## src/rtl/mem_req_arbiter.sv

```systemverilog
`default_nettype none
// ============================================================================
// Module      : mem_req_arbiter
// Description : Arbitrates an instruction-fetch port and a load/store data
//               port onto one word-addressed memory controller. Alternating
//               priority on ties, misaligned data accesses are rejected
//               without touching memory, and every output is registered.
// Revision    : 1.0 - initial release
// ============================================================================
module mem_req_arbiter #(
  parameter int MEM_ADDR_BITS = 16
) (
  input  logic                     i_clk,
  input  logic                     i_reset,
  input  logic                     i_sync_reset,
  // instruction fetch port
  input  logic                     i_fetch_req,
  input  logic [MEM_ADDR_BITS+1:0] i_fetch_addr,
  output logic                     o_fetch_ack,
  output logic [31:0]              o_fetch_data,
  // data port
  input  logic                     i_dm_req,
  input  logic                     i_dm_we,
  input  logic [1:0]               i_dm_width,
  input  logic                     i_dm_unsigned,
  input  logic [MEM_ADDR_BITS+1:0] i_dm_addr,
  input  logic [31:0]              i_dm_wdata,
  output logic                     o_dm_ack,
  output logic [31:0]              o_dm_rdata,
  output logic                     o_dm_misaligned,
  // memory controller side
  output logic [MEM_ADDR_BITS-1:0] o_mem_addr,
  output logic                     o_mem_read_en,
  output logic [3:0]               o_mem_write_en,
  output logic [31:0]              o_mem_write_data,
  input  logic [31:0]              i_mem_read_data,
  input  logic                     i_mem_write_ack,
  input  logic                     i_mem_read_ack
);

  typedef enum logic [1:0] {
    S_IDLE    = 2'd0,
    S_ISSUE   = 2'd1,
    S_RD_WAIT = 2'd2,
    S_RESP    = 2'd3
  } state_t;

  // Byte lanes and lane-replicated data for a store; {enables, data}.
  function automatic logic [35:0] f_store(input logic [1:0]  width,
                                          input logic [1:0]  a,
                                          input logic [31:0] wd);
    logic [35:0] res;
    case (width)
      2'b00:   res = {4'b0001 << a, {4{wd[7:0]}}};
      2'b01:   res = {(a[1] ? 4'b1100 : 4'b0011), {2{wd[15:0]}}};
      default: res = {4'b1111, wd};
    endcase
    return res;
  endfunction

  // Select the addressed lane(s) of a read word and extend to 32 bits.
  function automatic logic [31:0] f_extract(input logic [31:0] word,
                                            input logic [1:0]  width,
                                            input logic [1:0]  a,
                                            input logic        uns);
    logic [7:0]  b;
    logic [15:0] h;
    logic [31:0] res;
    case (a)
      2'd0:    b = word[7:0];
      2'd1:    b = word[15:8];
      2'd2:    b = word[23:16];
      default: b = word[31:24];
    endcase
    h = a[1] ? word[31:16] : word[15:0];
    case (width)
      2'b00:   res = {{24{~uns & b[7]}}, b};
      2'b01:   res = {{16{~uns & h[15]}}, h};
      default: res = word;
    endcase
    return res;
  endfunction

  // state and latched transaction fields
  state_t                   r_state,   w_state;
  logic                     r_last_dm, w_last_dm;
  logic                     r_port_dm, w_port_dm;
  logic                     r_we,      w_we;
  logic [1:0]               r_width,   w_width;
  logic                     r_uns,     w_uns;
  logic [MEM_ADDR_BITS+1:0] r_addr,    w_addr;
  logic [31:0]              r_wdata,   w_wdata;

  // registered outputs
  logic                     r_fetch_ack,      w_fetch_ack;
  logic [31:0]              r_fetch_data,     w_fetch_data;
  logic                     r_dm_ack,         w_dm_ack;
  logic [31:0]              r_dm_rdata,       w_dm_rdata;
  logic                     r_dm_mis,         w_dm_mis;
  logic [MEM_ADDR_BITS-1:0] r_mem_addr,       w_mem_addr;
  logic                     r_mem_read_en,    w_mem_read_en;
  logic [3:0]               r_mem_write_en,   w_mem_write_en;
  logic [31:0]              r_mem_write_data, w_mem_write_data;

  logic                     w_grant_dm;
  logic                     w_misaligned;
  logic [MEM_ADDR_BITS+1:0] w_sel_addr;
  logic [35:0]              w_st_new;
  logic [35:0]              w_st_held;

  // Tie goes to the port that did not win last time.
  assign w_grant_dm   = i_dm_req & (~i_fetch_req | ~r_last_dm);
  assign w_sel_addr   = w_grant_dm ? i_dm_addr : i_fetch_addr;
  assign w_misaligned = ((i_dm_width == 2'b01) & i_dm_addr[0]) |
                        (i_dm_width[1] & (i_dm_addr[1:0] != 2'b00));
  assign w_st_new     = f_store(i_dm_width, i_dm_addr[1:0], i_dm_wdata);
  assign w_st_held    = f_store(r_width, r_addr[1:0], r_wdata);

  // Next state, latched fields and next registered output values.
  always_comb begin
    w_state          = r_state;
    w_last_dm        = r_last_dm;
    w_port_dm        = r_port_dm;
    w_we             = r_we;
    w_width          = r_width;
    w_uns            = r_uns;
    w_addr           = r_addr;
    w_wdata          = r_wdata;
    w_fetch_ack      = 1'b0;
    w_fetch_data     = 32'd0;
    w_dm_ack         = 1'b0;
    w_dm_rdata       = 32'd0;
    w_dm_mis         = 1'b0;
    w_mem_addr       = r_mem_addr;
    w_mem_read_en    = 1'b0;
    w_mem_write_en   = 4'b0000;
    w_mem_write_data = 32'd0;

    case (r_state)
      S_IDLE: begin
        if (i_fetch_req | i_dm_req) begin
          w_port_dm = w_grant_dm;
          if (w_grant_dm & w_misaligned) begin
            // Rejected without any memory strobe.
            w_state  = S_RESP;
            w_dm_ack = 1'b1;
            w_dm_mis = 1'b1;
          end else begin
            w_state    = S_ISSUE;
            w_we       = w_grant_dm & i_dm_we;
            w_width    = w_grant_dm ? i_dm_width : 2'b10;
            w_uns      = w_grant_dm & i_dm_unsigned;
            w_addr     = w_sel_addr;
            w_wdata    = w_grant_dm ? i_dm_wdata : 32'd0;
            w_mem_addr = w_sel_addr[MEM_ADDR_BITS+1:2];
            if (w_grant_dm & i_dm_we) begin
              w_mem_write_en   = w_st_new[35:32];
              w_mem_write_data = w_st_new[31:0];
            end else begin
              w_mem_read_en = 1'b1;
            end
          end
        end
      end

      S_ISSUE: begin
        if (r_we) begin
          if (i_mem_write_ack) begin
            w_state  = S_RESP;
            w_dm_ack = 1'b1;
          end else begin
            w_mem_write_en   = w_st_held[35:32];
            w_mem_write_data = w_st_held[31:0];
          end
        end else begin
          w_state = S_RD_WAIT;
        end
      end

      S_RD_WAIT: begin
        if (i_mem_read_ack) begin
          w_state = S_RESP;
          if (r_port_dm) begin
            w_dm_ack   = 1'b1;
            w_dm_rdata = f_extract(i_mem_read_data, r_width, r_addr[1:0], r_uns);
          end else begin
            w_fetch_ack  = 1'b1;
            w_fetch_data = i_mem_read_data;
          end
        end
      end

      default: begin
        // S_RESP: ack is visible this cycle; record the winner.
        w_state   = S_IDLE;
        w_last_dm = r_port_dm;
      end
    endcase
  end

  // State, latched fields and outputs; both resets clear everything.
  always_ff @(posedge i_clk or posedge i_reset) begin
    if (i_reset) begin
      r_state          <= S_IDLE;
      r_last_dm        <= 1'b0;
      r_port_dm        <= 1'b0;
      r_we             <= 1'b0;
      r_width          <= 2'b00;
      r_uns            <= 1'b0;
      r_addr           <= '0;
      r_wdata          <= 32'd0;
      r_fetch_ack      <= 1'b0;
      r_fetch_data     <= 32'd0;
      r_dm_ack         <= 1'b0;
      r_dm_rdata       <= 32'd0;
      r_dm_mis         <= 1'b0;
      r_mem_addr       <= '0;
      r_mem_read_en    <= 1'b0;
      r_mem_write_en   <= 4'b0000;
      r_mem_write_data <= 32'd0;
    end else if (i_sync_reset) begin
      r_state          <= S_IDLE;
      r_last_dm        <= 1'b0;
      r_port_dm        <= 1'b0;
      r_we             <= 1'b0;
      r_width          <= 2'b00;
      r_uns            <= 1'b0;
      r_addr           <= '0;
      r_wdata          <= 32'd0;
      r_fetch_ack      <= 1'b0;
      r_fetch_data     <= 32'd0;
      r_dm_ack         <= 1'b0;
      r_dm_rdata       <= 32'd0;
      r_dm_mis         <= 1'b0;
      r_mem_addr       <= '0;
      r_mem_read_en    <= 1'b0;
      r_mem_write_en   <= 4'b0000;
      r_mem_write_data <= 32'd0;
    end else begin
      r_state          <= w_state;
      r_last_dm        <= w_last_dm;
      r_port_dm        <= w_port_dm;
      r_we             <= w_we;
      r_width          <= w_width;
      r_uns            <= w_uns;
      r_addr           <= w_addr;
      r_wdata          <= w_wdata;
      r_fetch_ack      <= w_fetch_ack;
      r_fetch_data     <= w_fetch_data;
      r_dm_ack         <= w_dm_ack;
      r_dm_rdata       <= w_dm_rdata;
      r_dm_mis         <= w_dm_mis;
      r_mem_addr       <= w_mem_addr;
      r_mem_read_en    <= w_mem_read_en;
      r_mem_write_en   <= w_mem_write_en;
      r_mem_write_data <= w_mem_write_data;
    end
  end

  assign o_fetch_ack      = r_fetch_ack;
  assign o_fetch_data     = r_fetch_data;
  assign o_dm_ack         = r_dm_ack;
  assign o_dm_rdata       = r_dm_rdata;
  assign o_dm_misaligned  = r_dm_mis;
  assign o_mem_addr       = r_mem_addr;
  assign o_mem_read_en    = r_mem_read_en;
  assign o_mem_write_en   = r_mem_write_en;
  assign o_mem_write_data = r_mem_write_data;

endmodule
`default_nettype wire

```

## config.mk

```make
export PLATFORM = ihp-sg13g2
export DESIGN_NAME = mem_req_arbiter
export DESIGN_NICKNAME = d
export VERILOG_FILES = /design/src/rtl/mem_req_arbiter.sv
export SDC_FILE = /design/constraint.sdc
export NUM_CORES = 1
export LEC_CHECK = 0
export ABC_CLOCK_PERIOD_IN_PS = 2800
export BUFFER_PORTS_ARGS = -buffer_cell sg13g2_buf_2
export CAP_MARGIN = 30
export CELL_PAD_IN_SITES_DETAIL_PLACEMENT = 2
export CELL_PAD_IN_SITES_GLOBAL_PLACEMENT = 2
export CORE_ASPECT_RATIO = 1.2
export CORE_MARGIN = 35
export CORE_UTILIZATION = 32
export CTS_BUF_LIST = sg13g2_buf_2 sg13g2_buf_4 sg13g2_buf_8
export CTS_CLUSTER_DIAMETER = 30
export DETAILED_ROUTE_END_ITERATION = 10
export GPL_ROUTABILITY_DRIVEN = 0
export MAX_ROUTING_LAYER = Metal4
export PLACE_DENSITY_LB_ADDON = 0.1
export SYNTH_ARGS = -nofsm -noshare
export SYNTH_HDL_FRONTEND = slang
export SYNTH_SLANG_ARGS = --single-unit
```

## constraint.sdc

```tcl
create_clock -name i_clk -period 2.8 [get_ports i_clk]
set_input_delay 0.14 -clock i_clk [delete_from_list [all_inputs] [get_ports i_clk]]
set_output_delay 0.14 -clock i_clk [all_outputs]
set_load 0.005 [all_outputs]
```

==> run_results.csv, run 1 <==
group,metric,value,unit
outcome,outcome,"complete, but fails checks",
outcome,violations,"fanout limit",
route,avgViaCountPerCell,6.23,
power_and_ir_drop,power_density,333,mW/mm^2
grt,grt_pass1_vias,7785,
sta,rsz0062_at_grt,"false",
synthesis,ys_top_cells_by_count,"dfrbpq_1 (162), a21oi_1 (90), o21ai_1 (85)",
sta,skew,0.00679,ns
placed_design,place_hpwl,37.3,mm
sta,min_period_over_period,59.0,%
synthesis,syn_nets,891,
critical_path,arrival,1.82,ns
floorplan,die_area,0.0785,mm^2
synthesis,synth_area_leaders,"dfrbpq_1 (56%), a21oi_1 (5.8%), o21ai_1 (5.5%)",
route,dr.first_iter.drc_count,285,
placed_design,placed_area,0.0161,mm^2
critical_path,cpPeakStageDelay,0.23,ns
power_and_ir_drop,finalPower,5920,uW
sta,tightest_slew,0.474,ns
synthesis,syn_area_per_cell,18.1,um^2
synthesis,synth_top_area_share,56.2,%
critical_path,start_kind,"flop",
floorplan,fp.dieH,300,um
flow_run,cap_violations,0,
final_layout,final_area,0.0178,mm^2
floorplan,pin_count,231,
floorplan,row_count,60,
critical_path,cp_num_buf_inv,4,
sta,hold_viol_final,0,
final_layout,synthToLayoutAreaGrowth,25.7,%
grt,grt_pass1_wl,65.7,mm
critical_path,cp_top_family,"buffers and inverters",
grt,grt_usage,10.4,%
placed_design,port_buffers,230,
clock_tree,cts_setup_buffers,0,
sta,drv_fanout,1,
clock_tree,cts_tree,"built",
clock_tree,ctsRootBufferMaster,"buf_8",
synthesis,ys_seq_elements,162,
sta,period_needed,1.65,ns
critical_path,critPathMostFrequentCell,"buf_1",
synthesis,netlist_instances,780,
final_layout,drive_gt1_share,25.6,%
final_layout,insertedDiodeCount,0,
clock_tree,clkLatencyLatePin,0.31,ns
floorplan,die_w,262,um
floorplan,initial_core_util,32.5,%
route,routed_wl,45.7,mm
sta,drv_slew,0,
sta,fmax,605,MHz
synthesis,ys_types,30,
clock_tree,ctsHtreeMaxLevel,5,
synthesis,synth_top_cell_by_area,"dfrbpq_1",
critical_path,critPathSlowestCell,"nand2_1",
grt,gr-total-overflow,0,
route,drtPass1Iterations,4,
floorplan,tap_cells,0,
sta,fin_tns_setup,0,ns
grt,grt_max_degree,17,
route,vias,6967,
synthesis,yosysSeqAreaShare,56.2,%
critical_path,crit_fanout,8,
critical_path,endpoint_kind,"flop",
synthesis,synth_warnings,1,
critical_path,path_class,"flop to flop",
clock_tree,clock_path_buffers,3,
floorplan,core_area,0.0434,mm^2
power_and_ir_drop,p_leak,1.69,uW
clock_tree,cts.clk_slew.worst_paths,0.03,ns
route,postRouteAntennaNets,0,
sta,setup_violations,0,
final_layout,final_util,40.9,%
clock_tree,clkSinkCount,162,
synthesis,syn-cell-area,0.0141,mm^2
clock_tree,cts_buffers,49,
synthesis,ys.flop_type,"dfrbpq_1",
route,wl_per_cell,40.9,um
final_layout,nNetsFinal,1230,
grt,grt_antenna_before_repair,0,
hold_path,holdCritPathClass,"input port to flop",
critical_path,cp_cell_sequence,"buf_1 -> nor2_2 -> nand2_1 -> buf_1 -> buf_1 -> buf_1 -> a221oi_1 -> a221oi_1",
sta,slew_headroom,81.1,%
critical_path,crit_required,2.97,ns
synthesis,yosysMostFrequentCell,"dfrbpq_1",
route,drc_errors,0,
power_and_ir_drop,max-vdd-ir-drop,6.34,mV
cells by family (layout without fill, tap and decap cells):
family / Yosys count / after routing / synth area share, %
muxes: 41 / 41 / 5.55
and+or+nand+nor: 233 / 233 / 14.1
AOI/OAI and AO/OA: 233 / 233 / 16.8
DFF: 162 / 162 / 56.2
buffers and inverters: 111 / 450 / 7.35
worst register-to-register path: stages, from the launching register on:
cell and delay (ns):
dfrbpq_1 0.20, buf_1 0.14, nor2_2 0.14, nand2_1 0.23, buf_1 0.21, buf_1 0.16, buf_1 0.17, a221oi_1 0.16
a221oi_1 0.11
final timing paths:
check / from / to / slack, ns / cells past startpoint
max: r_state[1] / o_mem_addr[7] / 1.15 / 8
min: i_dm_wdata[22] / r_wdata[22] / 0.03 / 3
max reg2reg: r_state[1] / o_mem_addr[7] / 1.15 / 8
min reg2reg: r_uns / r_uns / 0.30 / 2
max in group asynchronous: i_reset / o_mem_write_data[9] / 1.82 / 6
min in group asynchronous: i_reset / r_we / 0.13 / 2
per-stage QoR:
step / cells / setup WS [ns] / hold slack, ns
6_report: 1119 / 1.15 / 0.0261
5_1_grt: 1119 / 1.03 / 0.00529
4_1_cts: 1118 / 1.15 / 0.00440
3_5_place_dp: 1041 / 1.16 / 0.297
3_3_place_gp: 1041 / 1.21 / 0.291
2_1_floorplan: 780 / 1.05 / 0.227
layer usage:
layer	global-route usage [%]	vias up	wire length, um
Metal2	18.8	3367	25100
Metal1	-	3530	-
Metal4	0	0	381
Metal3	12.0	70	20200
Metal5	-	-	0
cells in the final DEF (no fill, tap or decap):
cell | Yosys | routed
buf_2 | 26 | 232
dfrbpq_1 | 162 | 162
buf_1 | 36 | 108
a21oi_1 | 90 | 90
o21ai_1 | 85 | 85
nand2_1 | 78 | 78
and2_1 | 70 | 70
buf_8 | 3 | 49
mux2_1 | 39 | 39
a221oi_1 | 39 | 39
nand3_1 | 36 | 36
inv_1 | 32 | 33
dlygate4sd3_1 | 0 | 27
nor2_1 | 16 | 16
a22oi_1 | 16 | 16
nand2b_1 | 8 | 8
nand4_1 | 7 | 7
nor2_2 | 4 | 4
and4_1 | 3 | 3
a21o_1 | 3 | 3
nor2b_1 | 3 | 3
or2_1 | 2 | 2
mux4_1 | 2 | 2
nand2_2 | 1 | 1
and3_1 | 1 | 1
or3_1 | 1 | 1
nor3_1 | 1 | 1
nor4_1 | 1 | 1
nand3b_1 | 1 | 1
inv_2 | 0 | 1
where the power goes:
part           internal (uW)  switching, uW  total [uW]
Combinational            249            360         609
Clock                   1280            733        2020
Sequential              3250           40.2        3290
sequential cells by signal (all words and copies together) (netlist names), 2 cells and up:
register / cells
o_dm_rdata: 32
o_fetch_data: 32
o_mem_addr: 16
o_mem_write_data: 32
o_mem_write_en: 4
r_addr: 2
r_state: 2
r_wdata: 32
r_width: 2
layout make-up:
type	instances	area, um^2
clock buffer	49	1160
clock inverter	2	10.9
fill	2865	25700
inverter	32	176
multi-input combinational	507	5140
sequential	162	7940
timing repair buffer	367	3330
timing repair:
| action | CTS | global route |
|---|---|---|
| hold endpoints to repair | 29 | 1 |
| gates resized for setup | 0 | 0 |
| hold buffers | 26 | 1 |
Power figures use the tool's default switching activity.
==> run 2: changes to the inputs <==
--- a/config.mk
+++ b/config.mk
@@ -5,14 +5,14 @@
 export SDC_FILE = /design/constraint.sdc
 export NUM_CORES = 1
 export LEC_CHECK = 0
-export ABC_CLOCK_PERIOD_IN_PS = 2800
+export ABC_CLOCK_PERIOD_IN_PS = 1600
 export BUFFER_PORTS_ARGS = -buffer_cell sg13g2_buf_2
 export CAP_MARGIN = 30
 export CELL_PAD_IN_SITES_DETAIL_PLACEMENT = 2
 export CELL_PAD_IN_SITES_GLOBAL_PLACEMENT = 2
 export CORE_ASPECT_RATIO = 1.2
 export CORE_MARGIN = 35
-export CORE_UTILIZATION = 32
+export CORE_UTILIZATION = 36
 export CTS_BUF_LIST = sg13g2_buf_2 sg13g2_buf_4 sg13g2_buf_8
 export CTS_CLUSTER_DIAMETER = 30
 export DETAILED_ROUTE_END_ITERATION = 10
==> constraint.sdc (replaced) <==
create_clock -name i_clk -period 1.6 [get_ports i_clk]
set_input_delay 0.08 -clock i_clk [delete_from_list [all_inputs] [get_ports i_clk]]
set_output_delay 0.08 -clock i_clk [all_outputs]
set_load 0.005 [all_outputs]
==> run_results.csv, run 2 (synthesis gave the netlist of run 1 again) <==
group,metric,value,unit
sta,slew_headroom,82.3,%
critical_path,path_class,"flop to flop",
route,vias,7349,
sta,fmax,688,MHz
clock_tree,cts_setup_buffers,0,
critical_path,start_kind,"flop",
clock_tree,ctsRootBufferMaster,"buf_8",
outcome,outcome,"complete, but fails checks",
final_layout,insertedDiodeCount,0,
critical_path,critPathSlowestCell,"nand2b_1",
clock_tree,clkSinkCount,162,
flow_run,cap_violations,0,
critical_path,r2r-end,"o_mem_addr[10]",
sta,min_period_over_period,90.8,%
final_layout,layout_commonest_cell,"buf_2",
route,routed_wl,47.9,mm
power_and_ir_drop,max-vdd-ir-drop,16.6,mV
route,wl_per_cell,40.9,um
grt,grt_pass1_wl,68.5,mm
clock_tree,cts_resized,0,
clock_tree,clkLatencyLatePin,0.31,ns
floorplan,die_area,0.0720,mm^2
sta,rsz0062_at_grt,"false",
floorplan,die_w,251,um
final_layout,nNetsFinal,1281,
grt,grt_max_degree,17,
floorplan,core_area,0.0382,mm^2
final_layout,final_util,48.5,%
sta,fin_tns_setup,0,ns
clock_tree,cts.clk_slew.worst_paths,0.03,ns
floorplan,pin_count,231,
critical_path,cp_num_buf_inv,1,
sta,skew,0.00509,ns
critical_path,cpPeakStageDelay,0.30,ns
floorplan,row_count,56,
grt,grt_pass1_vias,8093,
hold_path,holdPathStages,3,
critical_path,worst_r2r_path_depth,5,
final_layout,drive_gt1_share,25.4,%
sta,setup_violations,0,
sta,drv_slew,0,
critical_path,cp_cell_sequence,"nor2_2 -> nand2_1 -> nand2b_1 -> buf_1 -> a221oi_1",
critical_path,rr_startpoint,"r_state[0]",
hold_path,min_from,"i_dm_width[0]",
critical_path,crit_fanout,8,
hold_path,whs_endpoint,"r_width[0]",
route,drtPass1Iterations,4,
sta,hold_viol_final,0,
route,avgViaCountPerCell,6.28,
critical_path,regToRegSetupSlack,0.15,ns
critical_path,arrival,1.60,ns
final_layout,final_cell_mix,"buf_2 (239), dfrbpq_1 (162), buf_1 (109)",
clock_tree,ctsHtreeMaxLevel,5,
grt,grt_antenna_before_repair,0,
route,dr.first_iter.drc_count,321,
floorplan,fp.dieH,287,um
clock_tree,cts_buffers,49,
critical_path,cp_top_family,"simple AND/OR/NAND/NOR gates",
clock_tree,clock_path_buffers,3,
critical_path,crit_required,1.75,ns
grt,grt_usage,11.9,%
sta,tightest_slew,0.443,ns
placed_design,port_buffers,230,
critical_path,endpoint_kind,"flop",
floorplan,tap_cells,0,
clock_tree,cts_tree,"built",
power_and_ir_drop,power_density,563,mW/mm^2
sta,drv_fanout,1,
sta,period_needed,1.45,ns
route,postRouteAntennaNets,0,
grt,gr-total-overflow,0,
hold_path,holdCritPathClass,"input port to flop",
outcome,violations,"fanout limit",
power_and_ir_drop,p_leak,1.33,uW
final_layout,synthToLayoutAreaGrowth,31.3,%
route,drc_errors,0,
placed_design,place_hpwl,38.0,mm
floorplan,initial_core_util,37.0,%
run 2: cell count changes in the layout (fill, tap and decap cells not counted):
cell           previous run  this run
buf_4                     0         2
buf_2                   232       239
inv_4                     0         1
dlygate4sd3_1            27        67
buf_1                   108       109
inv_2                     1         0
buf_8                    49        50
run 2: worst max-delay path by stage:
stage                     cells past startpoint       start              endpoint
final                                         5  r_state[0]        o_mem_addr[10]
after global routing                          5  r_state[0]        o_mem_addr[12]
after CTS                                     5  r_state[0]        o_mem_addr[12]
after detailed placement                      5  r_state[0]        o_mem_addr[10]
after global placement                        6  r_state[0]           r_wdata[25]
after floorplan                               7  r_state[0]  o_mem_write_data[24]
run 2: tightest hold or removal path: stages:
cell     delay, ns
buf_2         0.11
nand4_1       0.07
o21ai_1       0.05
run 2: through the flow:
| step | worst slack, ns | power, uW | hold WS, ns | cells | area, um^2 |
|---|---|---|---|---|---|
| floorplan | 0.578 | 6420 | 0.167 | 780 | 14100 |
| global placement | 0.298 | 6810 | 0.250 | 1052 | 16300 |
| detailed placement | 0.164 | 6860 | 0.252 | 1052 | 16300 |
| CTS | 0.168 | 10500 | 0.0137 | 1170 | 18500 |
| global route | 0.00149 | 10800 | 0.0196 | 1170 | 18500 |
| finish | 0.147 | 10400 | 0.0377 | 1170 | 18500 |
run 2: power breakdown:
group | internal [uW] | switching (uW) | total [uW]
logic | 500 | 662 | 1160
clock network | 2240 | 1270 | 3520
registers | 5690 | 70.1 | 5760
total | 8430 | 2000 | 10400
run 2: cell type report:
cell class | count | area [um^2]
Clock buffer | 49 | 1160
Inverter | 32 | 180
Clock inverter | 2 | 10.9
Timing Repair Buffer | 418 | 4110
Sequential cell | 162 | 7940
Fill cell | 2389 | 19700
Multi-Input combinational cell | 507 | 5140
run 2: layer usage:
metal	track usage (%)	up-vias	wire [um]
Metal1	-	3637	-
Metal2	22.2	3592	26300
Metal3	12.9	120	20500
Metal4	0.300	0	1150
Metal5	-	-	0
run 2: timing repair:
action	CTS	global route
setup endpoints to repair	0	0
hold endpoints to repair	91	0
hold buffers	67	0
==> run 3: changes to the inputs <==
--- a/config.mk
+++ b/config.mk
@@ -6,7 +6,7 @@
 export NUM_CORES = 1
 export LEC_CHECK = 0
 export ABC_CLOCK_PERIOD_IN_PS = 1600
-export BUFFER_PORTS_ARGS = -buffer_cell sg13g2_buf_2
+export BUFFER_PORTS_ARGS = -buffer_cell sg13g2_buf_1
 export CAP_MARGIN = 30
 export CELL_PAD_IN_SITES_DETAIL_PLACEMENT = 2
 export CELL_PAD_IN_SITES_GLOBAL_PLACEMENT = 2
==> run_results.csv, run 3 (synthesis gave the netlist of run 1 again) <==
group,metric,value,unit
clock_tree,cts_resized,0,
floorplan,fp.dieH,287,um
route,postRouteAntennaNets,0,
power_and_ir_drop,p_switching,1960,uW
sta,skew,0.00641,ns
final_layout,synthToLayoutAreaGrowth,27.9,%
hold_path,min_from,"i_sync_reset",
sta,rsz0062_at_grt,"false",
route,avgViaCountPerCell,6.25,
critical_path,cp_cell_sequence,"nor2_2 -> nand2_1 -> nand2b_1 -> buf_1 -> a221oi_1",
route,vias,7315,
sta,tightest_slew,0.422,ns
final_layout,final_area,0.0181,mm^2
final_layout,layout_commonest_cell,"buf_1",
sta,drv_fanout,1,
clock_tree,clkLatencyLatePin,0.31,ns
floorplan,die_area,0.0720,mm^2
sta,min_period_over_period,87.1,%
floorplan,die_w,251,um
floorplan,core_area,0.0382,mm^2
power_and_ir_drop,combPwrFrac,10.6,%
route,drc_errors,0,
floorplan,tap_cells,0,
critical_path,endpoint_kind,"flop",
critical_path,crit_start,"r_state[0]",
power_and_ir_drop,swShare,19.0,%
final_layout,seqCellArea,0.00794,mm^2
sta,fin_tns_setup,0,ns
critical_path,critPathSlowestCell,"dfrbpq_1",
power_and_ir_drop,max-vdd-ir-drop,8.69,mV
clock_tree,cts_buffers,49,
critical_path,crit_required,1.74,ns
power_and_ir_drop,p_clk_share,33.7,%
clock_tree,cts_setup_buffers,0,
final_layout,final_cell_mix,"buf_1 (346), dfrbpq_1 (162), a21oi_1 (90)",
power_and_ir_drop,power_density,573,mW/mm^2
sta,period_needed,1.39,ns
placed_design,placed_area,0.0159,mm^2
final_layout,nFillCells,2415,
final_layout,insertedDiodeCount,0,
floorplan,initial_core_util,37.0,%
critical_path,regToRegSetupSlack,0.21,ns
grt,grt_usage,11.7,%
sta,setup_violations,0,
flow_run,cap_violations,0,
sta,hold_viol_final,0,
power_and_ir_drop,sequentialPowerShare,55.7,%
final_layout,drive_gt1_share,5.81,%
clock_tree,cts_hold_buf,58,
clock_tree,cts.clk_slew.worst_paths,0.03,ns
route,wl_per_cell,40.1,um
critical_path,start_kind,"flop",
critical_path,cp_top_family,"simple AND/OR/NAND/NOR gates",
critical_path,arrival,1.54,ns
grt,grt_max_degree,17,
grt,gr-total-overflow,0,
critical_path,cp_num_buf_inv,1,
grt,grt_pass1_wl,67.3,mm
power_and_ir_drop,p_leak,1.35,uW
final_layout,multiInputGateArea,0.00514,mm^2
floorplan,pin_count,231,
clock_tree,cts_tree,"built",
placed_design,place_hpwl,37.8,mm
clock_tree,clkSinkCount,162,
outcome,outcome,"complete, but fails checks",
power_and_ir_drop,p_int,8380,uW
critical_path,path_class,"flop to flop",
route,dr.first_iter.drc_count,385,
grt,grt_antenna_before_repair,0,
grt,grt_pass1_vias,8059,
placed_design,port_buffers,230,
critical_path,rr_startpoint,"r_state[0]",
sta,slew_headroom,83.2,%
clock_tree,ctsHtreeMaxLevel,5,
clock_tree,clock_path_buffers,3,
outcome,violations,"fanout limit",
sta,drv_slew,0,
hold_path,holdCritPathClass,"input port to flop",
critical_path,crit_fanout,8,
route,routed_wl,47.0,mm
sta,fmax,718,MHz
final_layout,nNetsFinal,1281,
clock_tree,ctsRootBufferMaster,"buf_8",
critical_path,cpPeakStageDelay,0.24,ns
floorplan,row_count,56,
route,drtPass1Iterations,5,
-- run 3: cell types whose count changed in the layout (fill, tap and decap cells not counted), sizes merged --
| cell | delta |
|---|---|
| dlygate4sd3 | -8 |
| buf | +8 |
-- run 3: per-stage QoR --
| step | utilization [%] | power [uW] | cells | setup slack [ns] | hold WS (ns) |
|---|---|---|---|---|---|
| after floorplan | - | 6420 | 780 | 0.578 | 0.167 |
| after global placement | 41.7 | 6780 | 1060 | 0.259 | 0.251 |
| after detailed placement | 41.7 | 6820 | 1060 | 0.197 | 0.253 |
| after CTS | 47.2 | 10400 | 1169 | 0.203 | 0.00563 |
| after global routing | 47.3 | 10700 | 1170 | 0.0978 | 0.00400 |
| final | 47.3 | 10300 | 1170 | 0.206 | 0.0241 |
-- run 3: cell type report --
cell class                      count  share of cell area [%]
Timing Repair Buffer              418                    20.1
Clock buffer                       49                    6.40
Sequential cell                   162                    43.9
Multi-Input combinational cell    507                    28.5
Inverter                           32                   0.994
Clock inverter                      2                  0.0603
-- run 3: per-layer routing --
| layer | up-vias | GRT usage (%) | routed length [um] |
|---|---|---|---|
| Metal3 | 115 | 12.7 | 20100 |
| Metal4 | 0 | 0.204 | 889 |
| Metal2 | 3557 | 22.0 | 26000 |
| Metal1 | 3643 | - | - |
| Metal5 | - | - | 0 |
-- run 3: worst reg2reg max path, stage by stage, from the launching register on --
cell,delay [ns]
dfrbpq_1,0.24
nor2_2,0.14
nand2_1,0.18
nand2b_1,0.22
buf_1,0.21
a221oi_1,0.23
-- run 3: path summary, 6_finish.rpt --
kind / to / cells past startpoint
worst max-delay path: r_addr[1] / 5
worst min-delay path: r_state[0] / 2
worst max register to register: r_addr[1] / 5
worst min register to register: r_uns / 2
max in group asynchronous: r_wdata[3] / 4
min in group asynchronous: o_fetch_data[0] / 3
-- run 3: power by group through the flow --
stage                     combinational (uW)  sequential (uW)  clock, uW
after floorplan                          640             5780          0
after global placement                   978             5800          0
after detailed placement                1010             5810          0
after CTS                               1110             5760       3490
after global routing                    1210             5770       3690
final                                   1100             5760       3480
